**src/rtl/bit_unstuff_pkg.sv**
```systemverilog
// Shared USB bit-stuffing definitions.
// Used by both the transmit stuffer and the receive unstuffer.
package bit_unstuff_pkg;

  localparam int unsigned USB_STUFF_RUN_LEN = 6;

  localparam int unsigned USB_STUFF_CNT_W = 8;

  localparam int unsigned RUN_CNT_W = 3;

  typedef enum logic [1:0] {
    IDLE  = 2'd0,
    COUNT = 2'd1,
    DROP  = 2'd2,
    ERROR = 2'd3
  } unstuff_state_e;

endpackage

```
**src/rtl/bit_unstuff.sv**
```systemverilog
// Receive bit unstuffer: strips the 0 that follows a run of
// RUN_LEN ones, flags over-long runs, counts removed bits.
module bit_unstuff
  import bit_unstuff_pkg::*;
#(
  parameter int unsigned RUN_LEN = USB_STUFF_RUN_LEN,
  parameter int unsigned CNT_W   = USB_STUFF_CNT_W
) (
  input  logic             Bit_Unstuff_Clk,
  input  logic             Bit_Unstuff_Rst,
  input  logic             Bit_Unstuff_Data_In,
  input  logic             Bit_Unstuff_Data_In_Valid,
  input  logic             Bit_Unstuff_Pkt_Active,
  output logic             Bit_Unstuff_Data_Out,
  output logic             Bit_Unstuff_Data_Out_Valid,
  output logic             Bit_Unstuff_Flag,
  output logic             Bit_Unstuff_Err,
  output logic [CNT_W-1:0] Bit_Unstuff_Drop_Count
);

  localparam logic [RUN_CNT_W-1:0] RUN_MAX =
    RUN_CNT_W'(RUN_LEN);

  unstuff_state_e       state_q, state_d;
  logic [RUN_CNT_W-1:0] run_q, run_d;
  logic [RUN_CNT_W-1:0] run_cur;
  logic [RUN_CNT_W-1:0] run_inc;
  logic                 dout_q, dout_d;
  logic                 dval_q, dval_d;
  logic                 flag_q, flag_d;
  logic                 err_q, err_d;
  logic [CNT_W-1:0]     cnt_q, cnt_d;
  logic [CNT_W-1:0]     cnt_sat;
  logic                 take;

  assign take = Bit_Unstuff_Data_In_Valid &
                Bit_Unstuff_Pkt_Active;

  assign cnt_sat = (cnt_q == '1) ? cnt_q
                 : cnt_q + CNT_W'(1);

  // Next state, run tracking and registered output values.
  always_comb begin
    state_d = state_q;
    run_d   = run_q;
    dout_d  = dout_q;
    dval_d  = 1'b0;
    flag_d  = 1'b0;
    err_d   = err_q;
    cnt_d   = cnt_q;
    run_cur = (state_q == IDLE) ? '0 : run_q;
    run_inc = run_cur + RUN_CNT_W'(1);

    if (!Bit_Unstuff_Pkt_Active) begin
      state_d = IDLE;
      run_d   = '0;
      err_d   = 1'b0;
    end else begin
      unique case (state_q)
        IDLE, COUNT: begin
          if (state_q == IDLE) begin
            cnt_d   = '0;
            err_d   = 1'b0;
            run_d   = '0;
            state_d = COUNT;
          end
          if (take) begin
            dval_d = 1'b1;
            dout_d = Bit_Unstuff_Data_In;
            if (Bit_Unstuff_Data_In) begin
              run_d = run_inc;
              if (run_inc == RUN_MAX) begin
                state_d = DROP;
              end
            end else begin
              run_d = '0;
            end
          end
        end
        DROP: begin
          if (take) begin
            if (!Bit_Unstuff_Data_In) begin
              flag_d  = 1'b1;
              cnt_d   = cnt_sat;
              run_d   = '0;
              state_d = COUNT;
            end else begin
              err_d   = 1'b1;
              state_d = ERROR;
            end
          end
        end
        ERROR: begin
          err_d = 1'b1;
        end
        default: begin
          state_d = IDLE;
        end
      endcase
    end
  end

  // State and output registers; reset takes priority.
  always_ff @(posedge Bit_Unstuff_Clk) begin
    if (Bit_Unstuff_Rst) begin
      state_q <= IDLE;
      run_q   <= '0;
      dout_q  <= 1'b0;
      dval_q  <= 1'b0;
      flag_q  <= 1'b0;
      err_q   <= 1'b0;
      cnt_q   <= '0;
    end else begin
      state_q <= state_d;
      run_q   <= run_d;
      dout_q  <= dout_d;
      dval_q  <= dval_d;
      flag_q  <= flag_d;
      err_q   <= err_d;
      cnt_q   <= cnt_d;
    end
  end

  assign Bit_Unstuff_Data_Out       = dout_q;
  assign Bit_Unstuff_Data_Out_Valid = dval_q;
  assign Bit_Unstuff_Flag           = flag_q;
  assign Bit_Unstuff_Err            = err_q;
  assign Bit_Unstuff_Drop_Count     = cnt_q;

endmodule

```
**config.mk**
```make
export PLATFORM = asap7
export DESIGN_NAME = bit_unstuff
export DESIGN_NICKNAME = d
export VERILOG_FILES = /design/src/rtl/bit_unstuff_pkg.sv /design/src/rtl/bit_unstuff.sv
export SDC_FILE = /design/constraint.sdc
export NUM_CORES = 1
export LEC_CHECK = 0
export ABC_AREA = 1
export BUFFER_PORTS_ARGS = -buffer_cell BUFx2_ASAP7_75t_R
export CAP_MARGIN = 20
export CORE_ASPECT_RATIO = 0.8
export CORE_MARGIN = 1.5
export CORE_UTILIZATION = 55
export CORNER = BC
export CTS_CLUSTER_DIAMETER = 5
export CTS_CLUSTER_SIZE = 14
export DETAILED_ROUTE_END_ITERATION = 7
export PLACE_DENSITY_LB_ADDON = 0.1
export SLEW_MARGIN = 40
export SYNTH_ARGS = -nofsm -noshare
export SYNTH_HDL_FRONTEND = slang
export SYNTH_SLANG_ARGS = --single-unit
```
**constraint.sdc**
```tcl
# times in ps, capacitances in fF
create_clock -name Bit_Unstuff_Clk -period 190 [get_ports Bit_Unstuff_Clk]
set_clock_uncertainty 20 [all_clocks]
set_input_delay 28.5 -clock Bit_Unstuff_Clk [delete_from_list [all_inputs] [get_ports Bit_Unstuff_Clk]]
set_output_delay 28.5 -clock Bit_Unstuff_Clk [all_outputs]
set_load 1 [all_outputs]
```
### Yosys cells after proc, flatten, opt, wreduce, memory -nomap -nowiden

Index checks and enable logic that the tools add are counted.

| word-level totals | value |
|---|---|
| bits in read-only memories | 0 |
| bits in writable memories | 0 |
| register bits | 17 |
| bits of input ports | 5 |
| memories | 0 |
| output and inout bits | 12 |
| bits in latches | 0 |

| cells by class | value |
|---|---|
| shift-type cells | 0 |
| divide/modulo/power cells | 0 |
| magnitude comparators | 0 |
| mux-type cells | 24 |
| add/sub/neg operators | 2 |
| equal/unequal tests | 10 |
| bitwise operators | 5 |
| $mul | 0 |
| reductions and logical operators | 11 |

Operators by type and width:

| kind | number |
|---|---|
| $mux W8 | 4 |
| $pmux W8 S2 | 1 |
| $mux W3 | 5 |
| $mux W2 | 6 |
| $ne A2 B2 Y1 const B | 5 |
| $reduce_and A3 Y1 | 3 |
| $add A8 B1 Y8 const B | 1 |
| $eq A8 B8 Y1 const B | 1 |
| $pmux W3 S2 | 1 |
| $reduce_and A6 Y1 | 1 |
| $mux W1 | 5 |
| $eq A2 B2 Y1 const B | 2 |
| $not A1 Y1 | 4 |
| $pmux W2 S2 | 1 |
| $reduce_or A2 Y1 | 2 |
| $reduce_or A4 Y1 | 1 |
| $add A3 B1 Y3 const B | 1 |
| $eq A3 B3 Y1 const B | 1 |
| $pmux W1 S3 | 1 |
| $reduce_or A3 Y1 | 1 |
| $eq A2 B1 Y1 const B | 1 |
| $logic_not A2 Y1 | 1 |
| $reduce_and A2 Y1 | 1 |
| $reduce_bool A2 Y1 | 1 |
| $and A1 B1 Y1 | 1 |

### Logic depth before layout (Yosys ltp)

Gate-level depths: netlist (run 1).

| logic depth | value |
|---|---|
| depth after elaboration | 8 |
| depth in mapped cells | 8 |

### Worst setup path before layout (run 1)

Ideal clock, no wire load.

| timing | value |
|---|---|
| path type | register to register |
| start | reg cnt_q[0] (netlist: Bit_Unstuff_Drop_Count[0]) |
| end | reg cnt_q[0] (netlist: Bit_Unstuff_Drop_Count[0]) |
| slack | 6.6 ps |
| path buffers | 0 |
| data arrival time | 148.1 ps |
| period minus slack after synthesis | 183.4 ps |
| required time | 154.7 ps |
| cell stages (with the launch flop) | 7 |
| cell sequence | DFFHQNx1 -> NOR2x2 -> NAND2x1 -> NOR3x2 -> AOI21x1 -> NAND2x1 -> AOI21x1 |

| between the ends | value |
|---|---|
| cells in the longest elaborated chain, start to end | 5 |
| elaborated cells between the ends (all ways) | 8 |
| those cells by class | 1 x add/sub; 2 x eq/ne; 4 x mux; 1 x reduce/logical |

Ends and longest elaborated chain:

| item | line | text |
|---|---|---|
| from (decl) | bit_unstuff.sv:32 | `logic [CNT_W-1:0] cnt_q, cnt_d;` |
| from (signal assigned) | bit_unstuff.sv:120 | `cnt_q <= cnt_d;` |
| $add A8 B1 Y8 | bit_unstuff.sv:40 | `: cnt_q + CNT_W'(1);` |
| $mux W8 | bit_unstuff.sv:39 | `assign cnt_sat = (cnt_q == '1) ? cnt_q` |
| $mux W8 | bit_unstuff.sv:82 | `if (!Bit_Unstuff_Data_In) begin` |
| $mux W8 | bit_unstuff.sv:81 | `if (take) begin` |
| $pmux W8 S2 | bit_unstuff.sv:59 | `unique case (state_q)` |

Several ways; a longest one is shown, not always the timed one. The select of a mux whose other input is x is not followed.
A chain may end at the register's enable or synchronous reset.

### Worst setup path in the final report (run 1)

| timing | value |
|---|---|
| start | reg state_q[0] |
| end | reg cnt_q[1] (netlist: Bit_Unstuff_Drop_Count[1]) |

| between the ends | value |
|---|---|
| cells in the longest elaborated chain, start to end | 4 |
| elaborated cells between the ends (all ways) | 11 |
| those cells by class | 6 x eq/ne; 1 x mux; 4 x reduce/logical |

Ends and longest elaborated chain:

| item | line | text |
|---|---|---|
| from (decl) | bit_unstuff.sv:24 | `unstuff_state_e state_q, state_d;` |
| from (signal assigned) | bit_unstuff.sv:114 | `state_q <= state_d;` |
| $eq A2 B1 Y1 or $logic_not A2 Y1 (tied branches) | bit_unstuff.sv:59, bit_unstuff.sv:61 |  |
| $reduce_or A2 Y1 | bit_unstuff.sv:59 |  |
| $ne A2 B2 Y1 (no line) or $reduce_bool A2 Y1 (tied branches) | -- |  |
| $reduce_and A6 Y1 (no line) | -- |  |

Several ways; a longest one is shown, not always the timed one.

==> impl_metrics.ini, run 1 <==
[final_layout]
finalNonFillerCells = 207
synthToLayoutAreaGrowth_pct = 19.7
final_util = 0.692
n_antenna_cell = 0
layout.nets = 177
drive_above_1_share = 0.368
fillers = 172
final_area_sq_um = 21.1
multiInputGateArea_sq_um = 10.7
regArea_sq_um = 4.97

[sta]
final.min_clock_period_ps = 186
slew_viol_final = 0
timing.slew.headroom = 0.842
clock.fmax_ghz = 5.37
worstMarginPinSlew_ps = 50.7
hold_viol_final = 0
rsz0062_at_grt = yes
fin_setup_tns_ps = 0
setup_viol = 0
period_share = 0.980

[grt]
grt_pass1_wl_microns = 513
grt_overflow = 0
grt_start_max_net_pins = 12
track_usage = 0.0515
grt_pass1_vias = 1159

[detailed_routing]
dr_total_vias = 1218
drt_iter0_drc = 26
wire_per_inst_microns = 1.43
dr.pass1.iters = 2
routed_wl_microns = 297
dr_wl_m3_microns = 134
viasPerCell = 5.88
ant_nets = 0
drcViolationCount = 0
wirelength_m2_microns = 128
m4WireLength_microns = 26

[clock_tree]
h-tree-depth = 1
insertion_delay_ps = 34
clockRootBuffer = BUFx2
cts_sinks = 17
path_clk_slew_ps = 25
cts_tree = done
cts_inserted_buffers = 3
clk_path_buf_depth = 2

[yosys]
syn_inst = 141
syn-num-nets = 146
yosysMostFrequentCell = NAND2x1
syn_area_sq_um = 17.6
synth_top_area_frac = 0.282
syn_area_per_cell_sq_um = 0.125
async_flop_share = 0
ys_warn_count = 1
yosysUniqueCellTypes = 25
synth_area_leaders = DFFHQNx1, AOI21x1, NAND2x1
ys.flop_type = DFFHQNx1
synth_top_cell_by_area = DFFHQNx1
synth_common_cells = NAND2x1, INVx1, AOI21x1
synth_seq_area_share = 0.282
synth-seq-cells = 17

[floorplanning]
num_rows = 18
dieArea_sq_um = 75.1
die_y_microns = 8.06
start_util = 0.578
core_region_area_sq_um = 30.4
design.portCount = 17
die_x_microns = 9.32

[place]
dpl.cell_count = 196
dpl_cell_area_sq_um = 19.6
numPortBuffers = 16
dp_hpwl_microns = 227
routabilityCongestion = 0.479

[power_and_ir_drop]
p_total_mw = 0.275
p_per_area_mw_per_mm2 = 13100
leakage_nw = 13.6
ir_worst_vdd_mv = 3.01

[status]
status = finished clean

[critical_path]
crit_type = register to register
path_max_fanout = 6
worstPathArrival_ps = 190
cp.required_ps = 194
end_kind = register
start_kind = register

[job]
max_cap_violations = 0

[hold_path]
worst_hold_path_type = input port to register
[metrics by stage]
stage | hold WS [ps] | setup WS [ps]
2_1_floorplan | 12.9 | 6.59
3_3_place_gp | 20.5 | -1.83
3_5_place_dp | 20.5 | -5.63
4_1_cts | 3.25 | 2.82
5_1_grt | 5.55 | -1.80
6_report | 5.74 | 3.85
[path summary, 6_finish.rpt]
kind	start	cells after the start	to	slack, ps
worst max-delay path	state_q[0]	7	Bit_Unstuff_Drop_Count[1]	4
worst min-delay path	Bit_Unstuff_Pkt_Active	4	Bit_Unstuff_Drop_Count[6]	6
worst max register to register	state_q[0]	7	Bit_Unstuff_Drop_Count[1]	4
worst min register to register	Bit_Unstuff_Drop_Count[7]	1	Bit_Unstuff_Drop_Count[7]	21
[critical path, stage by stage (launching register included)]
cell and delay (ps):
DFFHQNx2 58, BUFx6f 18, NAND3x2 7, OAI21x1 19, INVx4 8, AOI21x1 24, NAND2x1 11, AOI21x1 10
[state kept, by name (all words and copies together), names as in the netlist]
name                        count
state_q                         2
Bit_Unstuff_Data_Out            1
Bit_Unstuff_Flag                1
Bit_Unstuff_Err                 1
Bit_Unstuff_Data_Out_Valid      1
run_q                           3
Bit_Unstuff_Drop_Count          8
[kinds of logic after synthesis]
family	after synthesis	share of synthesized area
AO/OA/AOI/OAI	41	0.262
XOR/XNOR	2	0.0182
buffers and inverters	31	0.126
flip-flops	17	0.282
AND/OR/NAND/NOR	50	0.312
[layout make-up]
class                      instances  area share
multi-input combinational         93       0.510
sequential                        17       0.236
timing repair buffer              30       0.121
inverter                          27      0.0616
tap                               36      0.0498
clock buffer                       4      0.0215
[report_power, final]
part | leakage [nW] | switching (mW) | internal [mW]
Clock | 0.359 | 0.0463 | 0.0568
Combinational | 10.4 | 0.0212 | 0.0143
Sequential | 2.84 | 0.00156 | 0.135
[layout by cell type, fill, tap and decap left out, types with 3 or more instances in the layout]
cell	count
AND3x1	5
AO21x1	4
AOI21x1	20
BUFx2	22
BUFx3	7
BUFx6f	3
DFFHQNx1	16
INVx1	22
INVx2	3
NAND2x1	22
NAND3x2	3
NOR2x1	5
OA21x2	5
OAI21x1	10
OR2x2	3
[repair_timing]
action                     4_1_cts  5_1_grt
gates resized for setup          1        7
setup endpoints to repair        7        6
hold endpoints to repair         7        0
setup buffers                    2        2
pin swaps                        0        7
hold buffers                     3        0
[layer usage]
metal | share of wire | vias to the layer above | GRT usage
M4 | 0.088 | 9 | 0.0259
M2 | 0.43 | 649 | 0.121
M6 | 0 | 0 | 0
M5 | 0.024 | 0 | 0.0117
M3 | 0.45 | 56 | 0.0936
M7 | 0 | - | 0
M1 | - | 504 | -
(Power assumes the default switching activity.)
==> inputs of run 2 (changes only) <==
Settings changed: BUFFER_PORTS_ARGS -buffer_cell BUFx2_ASAP7_75t_R to unset, DONT_BUFFER_PORTS set to 1, REMOVE_ABC_BUFFERS set to 1.
==> impl_metrics.ini, run 2 (synthesized netlist as in run 1, its figures left out) <==
[status]
status = finished clean

[floorplanning]
die_x_microns = 9.32
start_util = 0.578
num_rows = 18
design.portCount = 17
dieArea_sq_um = 75.1
core_region_area_sq_um = 30.4
die_y_microns = 8.06

[sta]
period_share = 0.960
hold_viol_final = 0
rsz0062_at_grt = no
timing.slew.headroom = 0.845
final.min_clock_period_ps = 182
clock.fmax_ghz = 5.49
worstMarginPinSlew_ps = 49.7
slew_viol_final = 0
setup_viol = 0

[hold_path]
whs_path_depth = 3
hold_path_end = Bit_Unstuff_Drop_Count[5]
hp-start = Bit_Unstuff_Data_In
worst_hold_path_type = input port to register

[final_layout]
synthToLayoutAreaGrowth_pct = 12.3
n_antenna_cell = 0
most-common-layout-cells = NAND2x1, INVx1, AOI21x1, DFFHQNx1, BUFx2
final_common_cell = NAND2x1
largest_reg_flops = 8
regArea_sq_um = 4.96
final_area_sq_um = 19.8
layout.nets = 167
final_util = 0.649
fillers = 169
drive_above_1_share = 0.304
multiInputGateArea_sq_um = 10.4

[place]
dp_hpwl_microns = 231
routabilityCongestion = 0.470
dpl_cell_area_sq_um = 18.5
numPortBuffers = 0

[detailed_routing]
dr.pass1.iters = 2
dr_total_vias = 1172
drt_iter0_drc = 12
viasPerCell = 5.95
drcViolationCount = 0
wirelength_m2_microns = 131
m4WireLength_microns = 28
routed_wl_microns = 297
ant_nets = 0
dr_wl_m3_microns = 127
wire_per_inst_microns = 1.51
top_layer = M5

[power_and_ir_drop]
leakage_nw = 12.5
ir_worst_vdd_mv = 3.55
p_total_mw = 0.235
p_per_area_mw_per_mm2 = 11900

[critical_path]
path_max_fanout = 11
end_kind = register
cp.required_ps = 193
rrSetupSlack_ps = 8
start_kind = register
timing.rr.start = state_q[1]
r2r-end = state_q[1]
worstPathArrival_ps = 185
crit_type = register to register
r2r_cells = 6

[grt]
track_usage = 0.0505
grt_overflow = 0
grt_start_max_net_pins = 12
grt_pass1_wl_microns = 495
grt_pass1_vias = 1089

[clock_tree]
path_clk_slew_ps = 21
cts-resized-gates = 0
cts_tree = done
clk_path_buf_depth = 2
insertion_delay_ps = 32
cts_sinks = 17
cts_inserted_buffers = 3
h-tree-depth = 1
clockRootBuffer = BUFx2

[job]
max_cap_violations = 0
## run 2: cell types whose count changed in the layout (fill, tap and decap cells not counted), moves of 2 or more
cell and change:
BUFx2 -10, BUFx3 +3, NAND3x1 +2, NAND3x2 -2
## run 2: metal layers
layer / vias to the layer above / track usage
M1: 487 / -
M2: 626 / 0.121
M3: 51 / 0.0899
M4: 8 / 0.0254
M5: 0 / 0.0111
M6: 0 / 0
M7: - / 0
## run 2: where the power goes
part	switching (mW)	leakage (nW)	internal [mW]	total [mW]
clock network	0.0410	0.174	0.0281	0.0692
logic	0.0191	9.54	0.0115	0.0305
registers	0.000532	2.80	0.135	0.136
total	0.0606	12.5	0.175	0.235
## run 2: how the worst max path moves through the flow
stage	end	from	slack, ps	depth (start not counted)
3_3_place_gp	state_q[1]	state_q[1]	9	6
6_report	state_q[1]	state_q[1]	8	6
3_5_place_dp	Bit_Unstuff_Drop_Count[1]	state_q[0]	6	8
4_1_cts	state_q[1]	state_q[1]	6	6
2_1_floorplan	Bit_Unstuff_Drop_Count[0]	state_q[1]	-20	6
5_1_grt	Bit_Unstuff_Drop_Count[2]	state_q[0]	0.4	8
## run 2: layout make-up
class | instances | share of cell area
Clock buffer | 4 | 0.0148
Timing Repair Buffer | 20 | 0.0886
Inverter | 27 | 0.0649
Sequential cell | 17 | 0.251
Tap cell | 36 | 0.0531
Multi-Input combinational cell | 93 | 0.528
## run 2: worst max-delay path: stages (launching register included)
cell	delay (ps)
DFFHQNx1	41
BUFx6f	20
AOI21x1	20
NAND2x1	18
XOR2x2	25
OR2x2	18
AOI21x1	8
## run 2: repair_timing
item                                   CTS  global route
setup buffers                            0             4
hold buffers                             8             0
endpoints found under the hold margin   17             0
setup endpoints to repair                0             2
## run 2: through the flow
stage / std cells / setup slack (ps) / setup TNS (ps) / hold slack, ps
floorplan: 137 / -20.1 / -149 / 3.23
global placement: 181 / 8.86 / 0 / 3.92
detailed placement: 181 / 6.14 / 0 / 3.96
CTS: 193 / 5.66 / 0 / 0.279
global route: 197 / 0.352 / 0 / 1.26
finish: 197 / 7.69 / 0 / 0.487
==> inputs of run 3 (changes only) <==
Settings changed: ABC_AREA 1 to 0, SLEW_MARGIN 40 to 20.
==> impl_metrics.ini, run 3 <==
[critical_path]
start_kind = register
worstPathArrival_ps = 187
end_kind = register
path_max_fanout = 5
cp.required_ps = 194
cp_slowest_cell = DFFHQNx1
crit_chain = OR4x2, OR2x2, OA211x2, AO21x1, AOI21x1
r2r_cells = 5
r2r-end = Bit_Unstuff_Drop_Count[4]
rrSetupSlack_ps = 7
slowest_delay_ps = 41
timing.rr.start = Bit_Unstuff_Drop_Count[2]
crit_type = register to register

[yosys]
ys.flop_type = DFFHQNx1
syn_area_per_cell_sq_um = 0.120
yosysUniqueCellTypes = 24
synth_common_cells = INVx1, DFFHQNx1, AO21x1
synth_area_leaders = DFFHQNx1, INVx1, AO21x1
synth_top_area_frac = 0.358
syn_inst = 116
ys_warn_count = 1
async_flop_share = 0
synth-seq-cells = 17
yosysMostFrequentCell = INVx1
synth_top_cell_by_area = DFFHQNx1
syn_area_sq_um = 13.9
synth_seq_area_share = 0.358

[floorplanning]
design.portCount = 17
die_y_microns = 7.49
num_rows = 16
core_region_area_sq_um = 24.0
start_util = 0.577
dieArea_sq_um = 64.5
die_x_microns = 8.61

[hold_path]
hold_path_end = run_q[0]
whs_path_depth = 4
hp-start = Bit_Unstuff_Data_In_Valid
worst_hold_path_type = input port to register

[sta]
slew_viol_final = 0
final.min_clock_period_ps = 183
rsz0062_at_grt = no
hold_ws_ps = 3.47
hold_viol_final = 0
clock.fmax_ghz = 5.45
period_share = 0.965
timing.slew.headroom = 0.865
worstMarginPinSlew_ps = 43.0
setup_viol = 0

[job]
max_cap_violations = 0

[place]
numPortBuffers = 0
dp_hpwl_microns = 217
routabilityCongestion = 0.488

[detailed_routing]
ant_nets = 0
dr.pass1.iters = 3
drt_iter0_drc = 15
viasPerCell = 6.69
drcViolationCount = 0
wire_per_inst_microns = 1.71
routed_wl_microns = 286
dr_total_vias = 1117

[power_and_ir_drop]
seq_power_share = 0.580
leakage_nw = 10.4
p_int_mw = 0.175
sw_frac_of_total = 0.254
p_per_area_mw_per_mm2 = 14300
p_comb_frac = 0.118
p_sw_mw = 0.0593
clock_power_share = 0.302
ir_worst_vdd_mv = 7.65

[grt]
grt_pass1_vias = 1013
grt_overflow = 0
grt_pass1_wl_microns = 471
grt_start_max_net_pins = 11
track_usage = 0.0553

[final_layout]
final_util = 0.680
synthToLayoutAreaGrowth_pct = 17.8
most-common-layout-cells = INVx1, DFFHQNx1, BUFx2, AO21x1, BUFx3
largest_reg_flops = 8
regArea_sq_um = 4.97
fillers = 127
final_common_cell = INVx1
drive_above_1_share = 0.333
n_antenna_cell = 0
layout.nets = 141
multiInputGateArea_sq_um = 7.86

[clock_tree]
cts_inserted_buffers = 3
cts_tree = done
path_clk_slew_ps = 21
insertion_delay_ps = 33
h-tree-depth = 1
clk_path_buf_depth = 2
postCtsSetupBuffers = 0
clockRootBuffer = BUFx2
cts_sinks = 17

[status]
status = finished clean
## run 3: cell count changes in the layout (fill, tap and decap cells not counted), moves of 5 or more
cell,previous run,this run
NAND2x1,23,8
AND2x2,2,8
OAI21x1,10,3
AOI21x1,20,5
AO21x1,4,9
## run 3: kinds of logic (layout without fill, tap and decap cells)
family,after synthesis,in the layout,synth area share
AO/OA/AOI/OAI,30,30,0.244
buffers and inverters,22,41,0.0757
AND/OR/NAND/NOR,46,46,0.311
flip-flops,17,17,0.358
XOR/XNOR,1,1,0.0116
## run 3: cell type report
| class | instances | share of cell area |
|---|---|---|
| multi-input combinational | 77 | 0.481 |
| sequential | 17 | 0.304 |
| timing repair buffer | 18 | 0.0884 |
| tap | 32 | 0.0571 |
| inverter | 19 | 0.0509 |
| clock buffer | 4 | 0.0179 |
## run 3: power by group through the flow
stage / Combinational, mW / Clock, mW / Sequential (mW)
floorplan: 0.0169 / 0 / 0.142
global placement: 0.0208 / 0 / 0.141
detailed placement: 0.0207 / 0 / 0.141
CTS: 0.0269 / 0.0714 / 0.136
global route: 0.0288 / 0.0743 / 0.136
finish: 0.0276 / 0.0706 / 0.136
## run 3: metrics by stage
step	power [mW]	instance area, sq um	worst slack [ps]	setup TNS, ps	std cells
6_report	0.234	16.3	6.65	0	167
5_1_grt	0.239	16.3	2.46	0	167
4_1_cts	0.234	16.2	5.52	0	166
3_5_place_dp	0.162	15.4	3.45	0	154
3_3_place_gp	0.162	15.4	4.86	0	154
2_1_floorplan	0.159	13.6	-12.8	-50.7	113
## run 3: layer usage
layer	global-route usage	share of wire	up-vias	wire, microns
M5	0.0141	0.035	2	10
M6	0	0.0035	0	1
M7	0	0	-	0
M1	-	-	441	-
M2	0.127	0.40	577	115
M4	0.0322	0.13	13	36
M3	0.0975	0.43	84	122
## run 3: how the worst max path moves through the flow
| stage | from | endpoint |
|---|---|---|
| CTS | state_q[1] | Bit_Unstuff_Drop_Count[4] |
| floorplan | state_q[0] | Bit_Unstuff_Drop_Count[2] |
| global route | Bit_Unstuff_Drop_Count[2] | Bit_Unstuff_Drop_Count[4] |
| finish | Bit_Unstuff_Drop_Count[2] | Bit_Unstuff_Drop_Count[4] |
| detailed placement | state_q[1] | Bit_Unstuff_Drop_Count[2] |
| global placement | state_q[1] | Bit_Unstuff_Drop_Count[2] |
## run 3: timing repair
item	in CTS	in global routing
resized for setup	0	1
hold buffers	8	1
endpoints found under the hold margin	16	1
setup endpoints to repair	0	1
## run 3: worst max-delay path: cells and delay by family, from the launching register on
kind             cells  cell delay, ps
AO/OA/AOI/OAI        3              58
AND/OR/NAND/NOR      2              55
flip-flops           1              41
